### src/rtl/b2b_link_pkg.sv
// rtl/b2b_link_pkg.sv - shared helpers for the back-to-back link agent
package b2b_link_pkg;

    localparam int CNT_RESET = 0;

    // Channel tag width; a single-channel agent still carries a 1-bit tag.
    function automatic int ch_width(input int n_ch);
        return (n_ch <= 1) ? 1 : $clog2(n_ch);
    endfunction

endpackage

### src/rtl/b2b_sync_fifo.sv
// rtl/b2b_sync_fifo.sv - synchronous FIFO with extra-bit pointer wrap
module b2b_sync_fifo #(
    parameter int DATA_W = 8,
    parameter int DEPTH  = 4
) (
    input  logic              clk,
    input  logic              reset,
    input  logic              push,
    input  logic [DATA_W-1:0] push_data,
    input  logic              pop,
    output logic [DATA_W-1:0] pop_data,
    output logic              full,
    output logic              empty
);
    localparam int AW = $clog2(DEPTH);

    logic [DATA_W-1:0] mem [DEPTH];
    logic [AW:0]       wr_ptr;
    logic [AW:0]       rd_ptr;
    logic              do_push;
    logic              do_pop;

    assign empty    = (wr_ptr == rd_ptr);
    assign full     = (wr_ptr[AW] != rd_ptr[AW]) && (wr_ptr[AW-1:0] == rd_ptr[AW-1:0]);
    assign do_pop   = pop && !empty;
    // A full FIFO may still take a word when the head leaves on the same edge.
    assign do_push  = push && (!full || do_pop);
    assign pop_data = mem[rd_ptr[AW-1:0]];

    always_ff @(posedge clk) begin
        if (reset) begin
            wr_ptr <= '0;
            rd_ptr <= '0;
        end else begin
            if (do_push) wr_ptr <= wr_ptr + 1'b1;
            if (do_pop)  rd_ptr <= rd_ptr + 1'b1;
        end
    end

    always_ff @(posedge clk) begin
        if (do_push) mem[wr_ptr[AW-1:0]] <= push_data;
    end

endmodule

### src/rtl/b2b_link_agent.sv
// rtl/b2b_link_agent.sv - multi-channel tagged link agent with RR arbiter and loopback
module b2b_link_agent
    import b2b_link_pkg::*;
#(
    parameter int N_CH       = 4,
    parameter int DATA_W     = 8,
    parameter int FIFO_DEPTH = 4,
    parameter int CNT_W      = 16,
    localparam int CH_W      = ch_width(N_CH)
) (
    input  logic                   clk,
    input  logic                   reset,
    input  logic                   loopback,
    input  logic [N_CH-1:0]        tx_valid,
    output logic [N_CH-1:0]        tx_ready,
    input  logic [N_CH*DATA_W-1:0] tx_data,
    output logic                   lnk_tx_valid,
    input  logic                   lnk_tx_ready,
    output logic [DATA_W-1:0]      lnk_tx_data,
    output logic [CH_W-1:0]        lnk_tx_chan,
    input  logic                   lnk_rx_valid,
    output logic                   lnk_rx_ready,
    input  logic [DATA_W-1:0]      lnk_rx_data,
    input  logic [CH_W-1:0]        lnk_rx_chan,
    output logic [N_CH-1:0]        rx_valid,
    input  logic [N_CH-1:0]        rx_ready,
    output logic [N_CH*DATA_W-1:0] rx_data,
    output logic [CNT_W-1:0]       tx_cnt,
    output logic [CNT_W-1:0]       rx_cnt,
    output logic [CNT_W-1:0]       drop_cnt
);
    typedef struct packed {
        logic [CH_W-1:0]   chan;
        logic [DATA_W-1:0] data;
    } link_word_t;

    logic [N_CH-1:0]   fifo_full;
    logic [N_CH-1:0]   fifo_empty;
    logic [N_CH-1:0]   fifo_pop;
    logic [DATA_W-1:0] fifo_dout [N_CH];
    logic [DATA_W-1:0] rx_reg    [N_CH];

    link_word_t        out_word;
    logic              out_valid;
    logic [CH_W-1:0]   last_grant;
    logic [CH_W-1:0]   grant_idx;
    logic              grant_any;
    logic              load_out;
    logic              tx_fire;
    logic              rx_fire;
    logic              rx_drop;
    logic              rx_free;
    logic [CH_W-1:0]   rx_in_chan;
    logic [DATA_W-1:0] rx_in_data;

    for (genvar c = 0; c < N_CH; c++) begin : g_ch
        b2b_sync_fifo #(.DATA_W(DATA_W), .DEPTH(FIFO_DEPTH)) u_fifo (
            .clk      (clk),
            .reset    (reset),
            .push     (tx_valid[c] && !fifo_full[c]),
            .push_data(tx_data[c*DATA_W +: DATA_W]),
            .pop      (fifo_pop[c]),
            .pop_data (fifo_dout[c]),
            .full     (fifo_full[c]),
            .empty    (fifo_empty[c])
        );
        assign fifo_pop[c] = load_out && grant_any && (grant_idx == CH_W'(c));
        assign rx_data[c*DATA_W +: DATA_W] = rx_reg[c];
    end

    assign tx_ready = ~fifo_full;

    // Round-robin: first non-empty FIFO after the last granted channel.
    always_comb begin
        grant_any = 1'b0;
        grant_idx = '0;
        for (int i = 1; i <= N_CH; i++) begin
            if (!grant_any && !fifo_empty[(int'(last_grant) + i) % N_CH]) begin
                grant_any = 1'b1;
                grant_idx = CH_W'((int'(last_grant) + i) % N_CH);
            end
        end
    end

    // In loopback the held TX word feeds the RX side directly.
    assign rx_in_chan   = loopback ? out_word.chan : lnk_rx_chan;
    assign rx_in_data   = loopback ? out_word.data : lnk_rx_data;
    assign rx_drop      = ({1'b0, rx_in_chan} >= (CH_W+1)'(N_CH));
    assign rx_free      = rx_drop || !rx_valid[rx_in_chan];

    assign lnk_rx_ready = !loopback && rx_free;
    assign tx_fire      = out_valid && (loopback ? rx_free : lnk_tx_ready);
    assign rx_fire      = loopback ? tx_fire : (lnk_rx_valid && lnk_rx_ready);
    assign load_out     = !out_valid || tx_fire;

    assign lnk_tx_valid = out_valid && !loopback;
    assign lnk_tx_data  = out_word.data;
    assign lnk_tx_chan  = out_word.chan;

    always_ff @(posedge clk) begin
        if (reset) begin
            out_valid  <= 1'b0;
            out_word   <= '0;
            last_grant <= CH_W'(N_CH - 1);
            tx_cnt     <= CNT_W'(CNT_RESET);
            rx_cnt     <= CNT_W'(CNT_RESET);
            drop_cnt   <= CNT_W'(CNT_RESET);
        end else begin
            if (load_out) begin
                out_valid <= grant_any;
                if (grant_any) begin
                    out_word.chan <= grant_idx;
                    out_word.data <= fifo_dout[grant_idx];
                    last_grant    <= grant_idx;
                end
            end
            if (tx_fire)             tx_cnt   <= tx_cnt + 1'b1;
            if (rx_fire && !rx_drop) rx_cnt   <= rx_cnt + 1'b1;
            if (rx_fire && rx_drop)  drop_cnt <= drop_cnt + 1'b1;
        end
    end

    // A register only loads while empty, so load and clear never coincide.
    always_ff @(posedge clk) begin
        if (reset) begin
            rx_valid <= '0;
            for (int c = 0; c < N_CH; c++) rx_reg[c] <= '0;
        end else begin
            for (int c = 0; c < N_CH; c++) begin
                if (rx_fire && !rx_drop && (rx_in_chan == CH_W'(c))) begin
                    rx_valid[c] <= 1'b1;
                    rx_reg[c]   <= rx_in_data;
                end else if (rx_ready[c]) begin
                    rx_valid[c] <= 1'b0;
                end
            end
        end
    end

endmodule
### config.mk
export PLATFORM = asap7
export DESIGN_NAME = b2b_link_agent
export DESIGN_NICKNAME = d
export VERILOG_FILES = /design/src/rtl/b2b_link_pkg.sv /design/src/rtl/b2b_sync_fifo.sv /design/src/rtl/b2b_link_agent.sv
export SDC_FILE = /design/constraint.sdc
export NUM_CORES = 1
export LEC_CHECK = 0
export BUFFER_PORTS_ARGS = -buffer_cell BUFx3_ASAP7_75t_R
export CELL_PAD_IN_SITES_DETAIL_PLACEMENT = 2
export CELL_PAD_IN_SITES_GLOBAL_PLACEMENT = 2
export CORE_UTILIZATION = 35
export CORNER = TC
export DETAILED_ROUTE_END_ITERATION = 7
export HOLD_SLACK_MARGIN = 2.0
export PLACE_DENSITY_LB_ADDON = 0.1
export SYNTH_ARGS = -nofsm -noshare
export SYNTH_HDL_FRONTEND = slang
export SYNTH_SLANG_ARGS = --single-unit
export TNS_END_PERCENT = 10
### constraint.sdc
# times in ps, capacitances in fF
create_clock -name clk -period 341 [get_ports clk]
set_input_delay 68.2 -clock clk [delete_from_list [all_inputs] [get_ports clk]]
set_output_delay 68.2 -clock clk [all_outputs]
set_load 0.5 [all_outputs]
Word level (Yosys, flattened, before mapping)
Memories as Yosys holds them, arrays and structs flattened. A register that Yosys moved wholly into a read port is not among the register bits.
Cells that the tools add are included.
{ "totals": {"inputBits": 55, "mem_bits_rw": 160, "output_inout_bits": 100, "wordCells": 206, "reg_bits": 73, "mem_count": 5} }
{ "classes": {"eq_ne": 18, "addsub": 14, "n_mux": 71, "n_lt_le_gt_ge": 6, "reduce_logical": 64, "bitwise": 10} }
{ "mem_list": {"columns": ["name", "words", "width", "read_ports", "rd_ports_with_merged_regs", "wr", "line_no", "rtl"], "rows": [
  ["g_ch[0].u_fifo.mem", 4, 8, 1, 1, 1, "b2b_sync_fifo.sv:17", "logic [DATA_W-1:0] mem [DEPTH];"],
  ["g_ch[1].u_fifo.mem", 4, 8, 1, 1, 1, "b2b_sync_fifo.sv:17", null],
  ["g_ch[2].u_fifo.mem", 4, 8, 1, 1, 1, "b2b_sync_fifo.sv:17", null],
  ["g_ch[3].u_fifo.mem", 4, 8, 1, 1, 1, "b2b_sync_fifo.sv:17", null],
  ["rx_reg", 4, 8, 4, 0, 4, "b2b_link_agent.sv:41", "logic [DATA_W-1:0] rx_reg [N_CH];"]
]} }
{ "op_table": {"columns": ["op", "count"], "rows": [
  ["two-way mux 8 bit", 7],
  ["two-way mux 1 bit", 45],
  ["adder 16 x 1 -> 16 bit, second input constant", 2],
  ["logical AND 1 bit", 32],
  ["two-way mux 2 bit", 13],
  ["adder 3 x 1 -> 3 bit, second input constant", 8],
  ["binary-select mux 8 bit (select 2 bit)", 1],
  ["zero test 1 bit", 16],
  ["less-than comparator 3 x 4 -> 1 bit, second input constant", 4],
  ["== test 3 bit", 4],
  ["binary-select mux 1 bit (select 2 bit)", 5],
  ["== test 2 bit", 4],
  ["== test 2 bit, second input constant", 4],
  ["nonzero test 2 bit", 4],
  ["OR reduction 2 bit", 4],
  ["logical OR 1 bit", 5],
  ["adder 2 x 1 -> 2 bit, second input constant", 2],
  ["adder 2 bit, second input constant", 2],
  ["bitwise AND 1 bit, first input constant", 4],
  ["== test 2 x 1 -> 1 bit, second input constant", 2],
  ["zero test 2 bit", 2],
  ["!= test 1 bit", 4],
  ["NOT 4 bit", 1],
  ["bitwise OR 1 bit", 4],
  ["4 further kinds", 4]
]} }

Longest topological paths before layout
Gate-level depths: netlist of the first run.
{ "logic_depth": {"word_depth": 22, "mapped_depth": 10, "depth_no_buf": 7} }

Cells and area by module
A second synthesis of the first run with hierarchy kept.
{ "hier_totals": {"cells_unflattened": 1464, "hier_area_um2": 177.570} }
{ "modules_own_cells": {"columns": ["module", "area_each_um2", "seq_area_each_um2", "n_inst", "cells_each"], "rows": [
  ["b2b_sync_fifo", 28.256, 11.664, 4, 234],
  ["b2b_link_agent", 64.546, 23.620, 1, 528]
]} }

Least setup slack after synthesis of the first run
Ideal clock, no wire load.
{ "synth_timing": {"path_type": "in2reg", "startpoint": "input loopback", "endpoint": "register rx_cnt[12]", "required_time_ps": 320.8, "setup_slack_ps": -19.1, "stages": 8, "arrival_time_ps": 339.9, "path_cell_list": "BUFx6f -> AO32x1 -> AO21x1 -> OR5x1 -> OR4x1 -> BUFx6f -> OAI21x1 -> AND3x2"} }
{ "synth_between": {"elab_chain_len": 7, "word_cells_on_any_way": 10, "cone_classes": "5 x mux; 5 x reduce/logical"} }
{ "synth_rtl": {"columns": ["item", "line_no", "rtl"], "rows": [
  ["start, declared", "b2b_link_agent.sv:13", "input logic loopback,"],
  ["two-way mux 2 bit", "b2b_link_agent.sv:86", "assign rx_in_chan = loopback ? out_word.chan : lnk_rx_chan;"],
  ["binary-select mux 1 bit (select 2 bit)", "b2b_link_agent.sv:89", "assign rx_free = rx_drop || !rx_valid[rx_in_chan];"],
  ["two-way mux 1 bit (implied by the code)", "b2b_link_agent.sv:89", null],
  ["zero test 1 bit", "b2b_link_agent.sv:89", null],
  ["two-way mux 1 bit / logical AND 1 bit (equally long branches)", "b2b_link_agent.sv:92, b2b_link_agent.sv:91", null],
  ["logical AND 1 bit (on tied branches)", "b2b_link_agent.sv:92, b2b_link_agent.sv:93", null],
  ["two-way mux 1 bit *", "b2b_link_agent.sv:93", "assign rx_fire = loopback ? tx_fire : (lnk_rx_valid && lnk_rx_ready);"],
  ["end signal, assigned", "b2b_link_agent.sv:106", "rx_cnt <= CNT_W'(CNT_RESET);"],
  ["end signal, assigned", "b2b_link_agent.sv:118", "if (rx_fire && !rx_drop) rx_cnt <= rx_cnt + 1'b1;"],
  ["end, declared", "b2b_link_agent.sv:29", "output logic [CNT_W-1:0] rx_cnt,"]
]} }
Mark *: on every way between the ends. The rest lies on a longest branch, timed or not. The select of a mux whose other input is x is not followed.
A chain may end at the register's enable or synchronous reset.

Worst setup path in the final report of the first run
{ "layout_timing": {"startpoint": "register out_word, in the netlist lnk_tx_chan[0]", "endpoint": "output lnk_rx_ready"} }
{ "layout_between": {"elab_chain_len": 5} }
{ "layout_rtl": {"columns": ["item", "line_no", "rtl"], "rows": [
  ["start, declared", "b2b_link_agent.sv:43", "link_word_t out_word;"],
  ["two-way mux 2 bit", "b2b_link_agent.sv:86", null],
  ["binary-select mux 1 bit (select 2 bit)", "b2b_link_agent.sv:89", null],
  ["two-way mux 1 bit (implied by the code)", "b2b_link_agent.sv:89", null],
  ["zero test 1 bit", "b2b_link_agent.sv:89", null],
  ["logical AND 1 bit", "b2b_link_agent.sv:91", "assign lnk_rx_ready = !loopback && rx_free;"],
  ["end, declared", "b2b_link_agent.sv:22", "output logic lnk_rx_ready,"]
]} }
No other way between the ends. The select of a mux whose other input is x is not followed.

==> results of run 1 <==
[repair_timing]
item | CTS | global route
pin swaps | 17 | 17
endpoints found under the setup margin | 13 | 67
hold buffers | 2 | 10
endpoints found under the hold margin | 2 | 21
cloned | 0 | 3
resized for setup | 2 | 13
setup buffers | 2 | 2
[report_power, final]
group	total, mW	leakage (nW)	switching, mW	internal [mW]
clock	0.691	9.92	0.304	0.387
combinational	1.38	113	0.637	0.739
sequential	1.44	54.4	0.182	1.26
total	3.51	177	1.12	2.39
[metal layers]
layer  vias up  part of all wire [%]  global-route usage (%)  wire length [um]
M7           -                     0                       0                 0
M6           0                     0                       0                 0
M5           0                   2.1                    1.30                81
M4          92                   5.4                    1.92               205
M3         306                    48                    17.0              1830
M2        6197                    44                    18.8              1670
M1        4626                     -                       -                 -
[per-stage QoR]
step	cells	cell area [um^2]	setup slack (ps)
after floorplan	1297	164	-16.1
after global placement	1599	183	-33.4
after detailed placement	1599	183	-36.7
after CTS	1631	190	-22.0
after global routing	1646	191	-30.7
final	1646	191	-20.5
[cell usage after synthesis, types with 3 or more instances]
library cell / count / area share (%)
DFFHQNx1: 241 / 43
AO21x1: 164 / 8.8
INVx1: 164 / 4.4
NOR2x1: 146 / 7.8
NAND2x1: 93 / 5.0
OA211x2: 92 / 6.6
BUFx2: 84 / 3.8
AND3x1: 47 / 2.5
OR4x1: 33 / 2.1
OAI22x1: 32 / 2.9
OR3x1: 32 / 1.7
AND2x2: 26 / 1.4
OAI21x1: 26 / 1.9
XNOR2x2: 24 / 2.4
OA21x2: 16 / 1.0
AOI21x1: 13 / 0.93
OR2x2: 10 / 0.54
XOR2x2: 6 / 0.59
BUFx3: 4 / 0.21
NOR3x1: 4 / 0.39
AND4x1: 3 / 0.19
NAND3x1: 3 / 0.30
[kinds of logic (layout without fill, tap and decap cells)]
family / Yosys count / count (layout) / synth area share, %
flops: 241 / 241 / 43.1
compound gates: 351 / 351 / 22.9
buf+inv: 257 / 448 / 8.70
other cells: 1 / 16 / 0.0269
simple gates: 402 / 402 / 22.3
xor+xnor: 30 / 30 / 2.95
[final cells by class]
class | instances | area [um^2] | area share (%)
multi-input combinational | 783 | 78.5 | 41.0
sequential | 241 | 70.3 | 36.7
timing repair buffer | 254 | 23.4 | 12.2
inverter | 166 | 7.30 | 3.82
clock buffer | 26 | 6.37 | 3.33
tap | 158 | 4.61 | 2.41
tie | 16 | 0.700 | 0.366
clock inverter | 2 | 0.175 | 0.0914
[worst paths after layout]
check	start	cells after the start	end	slack, ps
hold / removal	tx_data[7]	2	g_ch[0].u_fifo.mem[3][7]	6
hold reg to reg	rx_reg[0][6]	1	rx_reg[0][6]	52
setup reg to reg	lnk_tx_chan[0]	10	tx_cnt[5]	-10
setup / recovery	lnk_tx_chan[0]	6	lnk_rx_ready	-20
==> flow_metrics.py, run 1 <==
metrics = {
    "run_status": {
        "outcome": "finished, violations left",
        "violations": "setup timing",
    },
    "power": {
        "irDropWorstVdd_mv": 6.15,
        "power_density_nw_per_um2": 18400,
        "power_leakage_nw": 177,
        "p_total_mw": 3.51,
    },
    "clock_tree": {
        "clock_path_buffers": 3,
        "cts_tree": "built",
        "path_clk_slew_ps": 18,
        "cts_root_buf": "BUFx8",
        "clk_latency_ps": 85,
        "clock_sink_count": 241,
        "cts_buffers": 16,
        "htree_levels": 1,
    },
    "detailed_routing": {
        "first_iter_violations": 179,
        "via_per_inst": 6.82,
        "ant_nets": 0,
        "drc": 0,
        "routed_wl_um": 3790,
        "drt_first_pass_iters": 4,
        "vias": 11221,
        "avgRoutedWirePerCell_um": 2.30,
    },
    "global_route": {
        "grt_first_pass_wirelength_um": 5860,
        "grt_max_degree": 33,
        "first_global_vias": 11146,
        "gr-usage-all-layers_pct": 8.05,
        "overflow": 0,
    },
    "critical_path": {
        "worst-path-max-fanout": 3,
        "required_ps": 273,
        "critPathTopFamily": "flip-flops",
        "crit_path_max_incr_delay_ps": 67,
        "critPathCaptureType": "primary output",
        "cpMaxStageDelayCell": "DFFHQNx1",
        "path_cells": "INVx2, AO32x1, AO21x2, OR4x1, INVx1, BUFx3",
        "crit_type": "flip-flop to primary output",
        "worst_setup_path_start_kind": "flip-flop",
        "cp.arrival_ps": 293,
        "path_buf_inv": 3,
    },
    "layout": {
        "diodes": 0,
        "final_common_cell": "DFFHQNx1",
        "final_nets": 1533,
        "areaGrowthSynthToFinish_pct": 17.5,
        "largest_reg_flops": 128,
        "n_fill_cell": 2816,
        "utilization_pct": 41.6,
        "final_cell_mix": "DFFHQNx1 (241), BUFx3 (221), INVx1 (163)",
        "drive_above_1_share_pct": 31.6,
    },
    "synth": {
        "ys_types": 34,
        "async_reset_ff_share_pct": 0,
        "syn-instance-count": 1282,
        "seq_area_frac_synth_pct": 43.1,
        "synth.avg_cell_area_um2": 0.127,
        "yosys_register_bits": 241,
        "yosysWarnings": 1,
        "synth_area_um2": 163,
        "synth_flop_cell": "DFFHQNx1",
    },
    "timing": {
        "hold_ws_ps": 6.06,
        "rsz0062_at_grt": "yes",
        "fin_crit_ps": 361,
        "slew_viol_final": 0,
        "finalSetupTns_ps": -180,
        "worstMarginPinSlew_ps": 115,
        "setup_slack_ps": -20.5,
        "relSlewSlack_pct": 64.2,
        "finClkSkew_ps": 7.79,
        "fmax_mhz": 2770,
        "finalCritPeriodShare_pct": 106,
        "hold_viol_final": 0,
        "setup_violations": 43,
    },
    "floorplanning": {
        "die-area_um2": 556,
        "initial_core_util_pct": 35.4,
        "ios": 155,
        "fp.dieW_um": 23.6,
        "die_height_um": 23.6,
        "coreArea_um2": 460,
        "rows": 79,
    },
    "placement": {
        "gp_congestion": 0.529,
        "dpl.hpwl_um": 2820,
        "portBuffers": 138,
    },
    "flow_run": {
        "max-cap-violations": 0,
    },
    "worst_hold_path": {
        "hold_path.class": "input pin to flip-flop",
    },
}
(Power assumes the default switching activity.)
==> run 2: changes to the inputs <==
- CORE_UTILIZATION: 35 -> 38
- clock period: 341 -> 390 ps (I/O delays scaled with it)
==> run 2 against run 1 <==
  * The run still ends with setup timing unresolved
  * Flip-flop and latch count unchanged
  * Routed wire length decreased by 2.5%
  * Worst hold slack improved by 4.1 ps
  * Clock power decreased by 8.1%
==> flow_metrics.py, run 2 (synthesis results as in run 1) <==
metrics = {
    "critical_path": {
        "worst-path-max-fanout": 4,
        "path_cells": "INVx2, AO32x1, AO21x2, OR4x1, INVx1, BUFx3",
        "critPathTopFamily": "flip-flops",
        "crit_path_max_incr_delay_ps": 68,
        "critPathCaptureType": "primary output",
        "cpMaxStageDelayCell": "DFFHQNx1",
        "required_ps": 312,
        "worst_setup_path_start_kind": "flip-flop",
        "reg2reg_depth": 9,
        "path_buf_inv": 3,
        "crit_type": "flip-flop to primary output",
        "cp.depth": 6,
        "cp.arrival_ps": 316,
    },
    "layout": {
        "largest_reg_flops": 128,
        "final_common_cell": "DFFHQNx1",
        "final_cell_mix": "DFFHQNx1 (241), BUFx3 (198), INVx1 (163), AO21x1 (163), NOR2x1 (146)",
        "final_nets": 1532,
        "utilization_pct": 44.8,
        "diodes": 0,
        "drive_above_1_share_pct": 31.7,
        "areaGrowthSynthToFinish_pct": 16.4,
        "n_fill_cell": 2712,
    },
    "clock_tree": {
        "cts_tree": "built",
        "clock_sink_count": 241,
        "htree_levels": 1,
        "cts_buffers": 31,
        "clk_latency_ps": 106,
        "clock_path_buffers": 3,
        "cts_root_buf": "BUFx4",
        "path_clk_slew_ps": 16,
    },
    "power": {
        "p_int_mw": 2.07,
        "power_density_nw_per_um2": 16000,
        "pwr-share-comb_pct": 37.1,
        "irDropWorstVdd_mv": 3.81,
        "p_total_mw": 3.04,
        "p_switching_uw": 977,
        "netSwitchingFraction_pct": 32.1,
        "power_frac_seq_pct": 42.0,
        "power_leakage_nw": 170,
        "clkPwrFrac_pct": 20.9,
    },
    "floorplanning": {
        "die_height_um": 22.7,
        "ios": 155,
        "rows": 76,
        "initial_core_util_pct": 38.5,
        "fp.dieW_um": 22.7,
        "coreArea_um2": 423,
        "die-area_um2": 515,
    },
    "detailed_routing": {
        "vias": 11292,
        "via_per_inst": 6.84,
        "wl_m2_um": 1600,
        "routed_wl_um": 3700,
        "drt_first_pass_iters": 4,
        "routed.top_layer": "M5",
        "first_iter_violations": 255,
        "avgRoutedWirePerCell_um": 2.24,
        "ant_nets": 0,
        "m3_length_um": 1760,
        "drc": 0,
        "wl_m4_um": 246,
    },
    "global_route": {
        "gr-usage-all-layers_pct": 8.60,
        "overflow": 0,
        "first_global_vias": 11112,
        "grt_first_pass_wirelength_um": 5750,
        "grt_max_degree": 34,
    },
    "timing": {
        "worstMarginPinSlew_ps": 112,
        "rsz0062_at_grt": "yes",
        "setup_slack_ps": -4.43,
        "fin_crit_ps": 394,
        "relSlewSlack_pct": 65.0,
        "hold_viol_final": 0,
        "finClkSkew_ps": 8.99,
        "fmax_mhz": 2540,
        "setup_violations": 1,
        "slew_viol_final": 0,
        "finalCritPeriodShare_pct": 101,
    },
    "placement": {
        "dpl.hpwl_um": 2730,
        "portBuffers": 138,
        "gp_congestion": 0.540,
        "pre_cts_ws_ps": -13.4,
    },
    "run_status": {
        "violations": "setup timing",
        "outcome": "finished, violations left",
    },
    "flow_run": {
        "max-cap-violations": 0,
    },
    "worst_hold_path": {
        "min_path_cells": 4,
        "hold_path.class": "input pin to flip-flop",
    },
}
## run 2: changes by cell type in the layout (fill, tap and decap cells not counted), sizes merged
cell	before	now
BUF	280	289
INV	168	171
## run 2: repair_timing
item	4_1_cts	5_1_grt
endpoints found under the hold margin	132	0
setup buffers	4	5
pin swaps	4	6
hold buffers	36	0
setup endpoints to repair	1	5
resized for setup	1	0
## run 2: worst register-to-register path: stages, from the launching register on
cell      delay (ps)
DFFHQNx1          68
INVx2             16
AO32x1            36
AO21x2            29
BUFx3             21
OR5x1             59
OR4x1             60
BUFx6f            28
XNOR2x2           28
AND2x2            19
## run 2: through the flow
stage                     std cells  hold slack [ps]  setup TNS, ps  instance area [um^2]
after floorplan                1297             50.9              0                   164
after global placement         1551             52.2          -32.5                   178
after detailed placement       1551             52.8          -54.8                   178
after CTS                      1647             3.80          -11.5                   189
after global routing           1652             2.06          -22.4                   190
final                          1652             10.2          -4.43                   190
## run 2: area by class of cell
cell class,count,area (um^2),area share (%)
Clock buffer,51,7.58,4.00
Clock inverter,5,0.365,0.192
Inverter,166,7.30,3.85
Multi-Input combinational cell,783,78.4,41.4
Sequential cell,241,70.3,37.1
Tap cell,152,4.43,2.34
Tie cell,16,0.700,0.369
Timing Repair Buffer,238,20.5,10.8
## run 2: power by group through the flow
stage	registers, mW	clock network (mW)	logic (mW)
4_1_cts	1.28	0.648	1.14
6_report	1.28	0.635	1.13
3_5_place_dp	1.30	0	1.12
5_1_grt	1.29	0.674	1.20
2_1_floorplan	1.28	0	0.931
3_3_place_gp	1.30	0	1.11
## run 2: worst paths after layout
| check | startpoint | endpoint | slack, ps |
|---|---|---|---|
| setup / recovery | lnk_tx_chan[0] | lnk_rx_ready | -4 |
| hold / removal | rx_ready[2] | rx_valid[2] | 10 |
| setup reg to reg | lnk_tx_chan[0] | rx_cnt[9] | 10 |
| hold reg to reg | rx_reg[1][0] | rx_reg[1][0] | 53 |
## run 2: layer usage
metal | global-route usage (%) | vias to the layer above
M1 | - | 4637
M2 | 20.0 | 6181
M3 | 17.8 | 357
M4 | 2.12 | 117
M5 | 1.78 | 0
M6 | 0 | 0
M7 | 0 | -
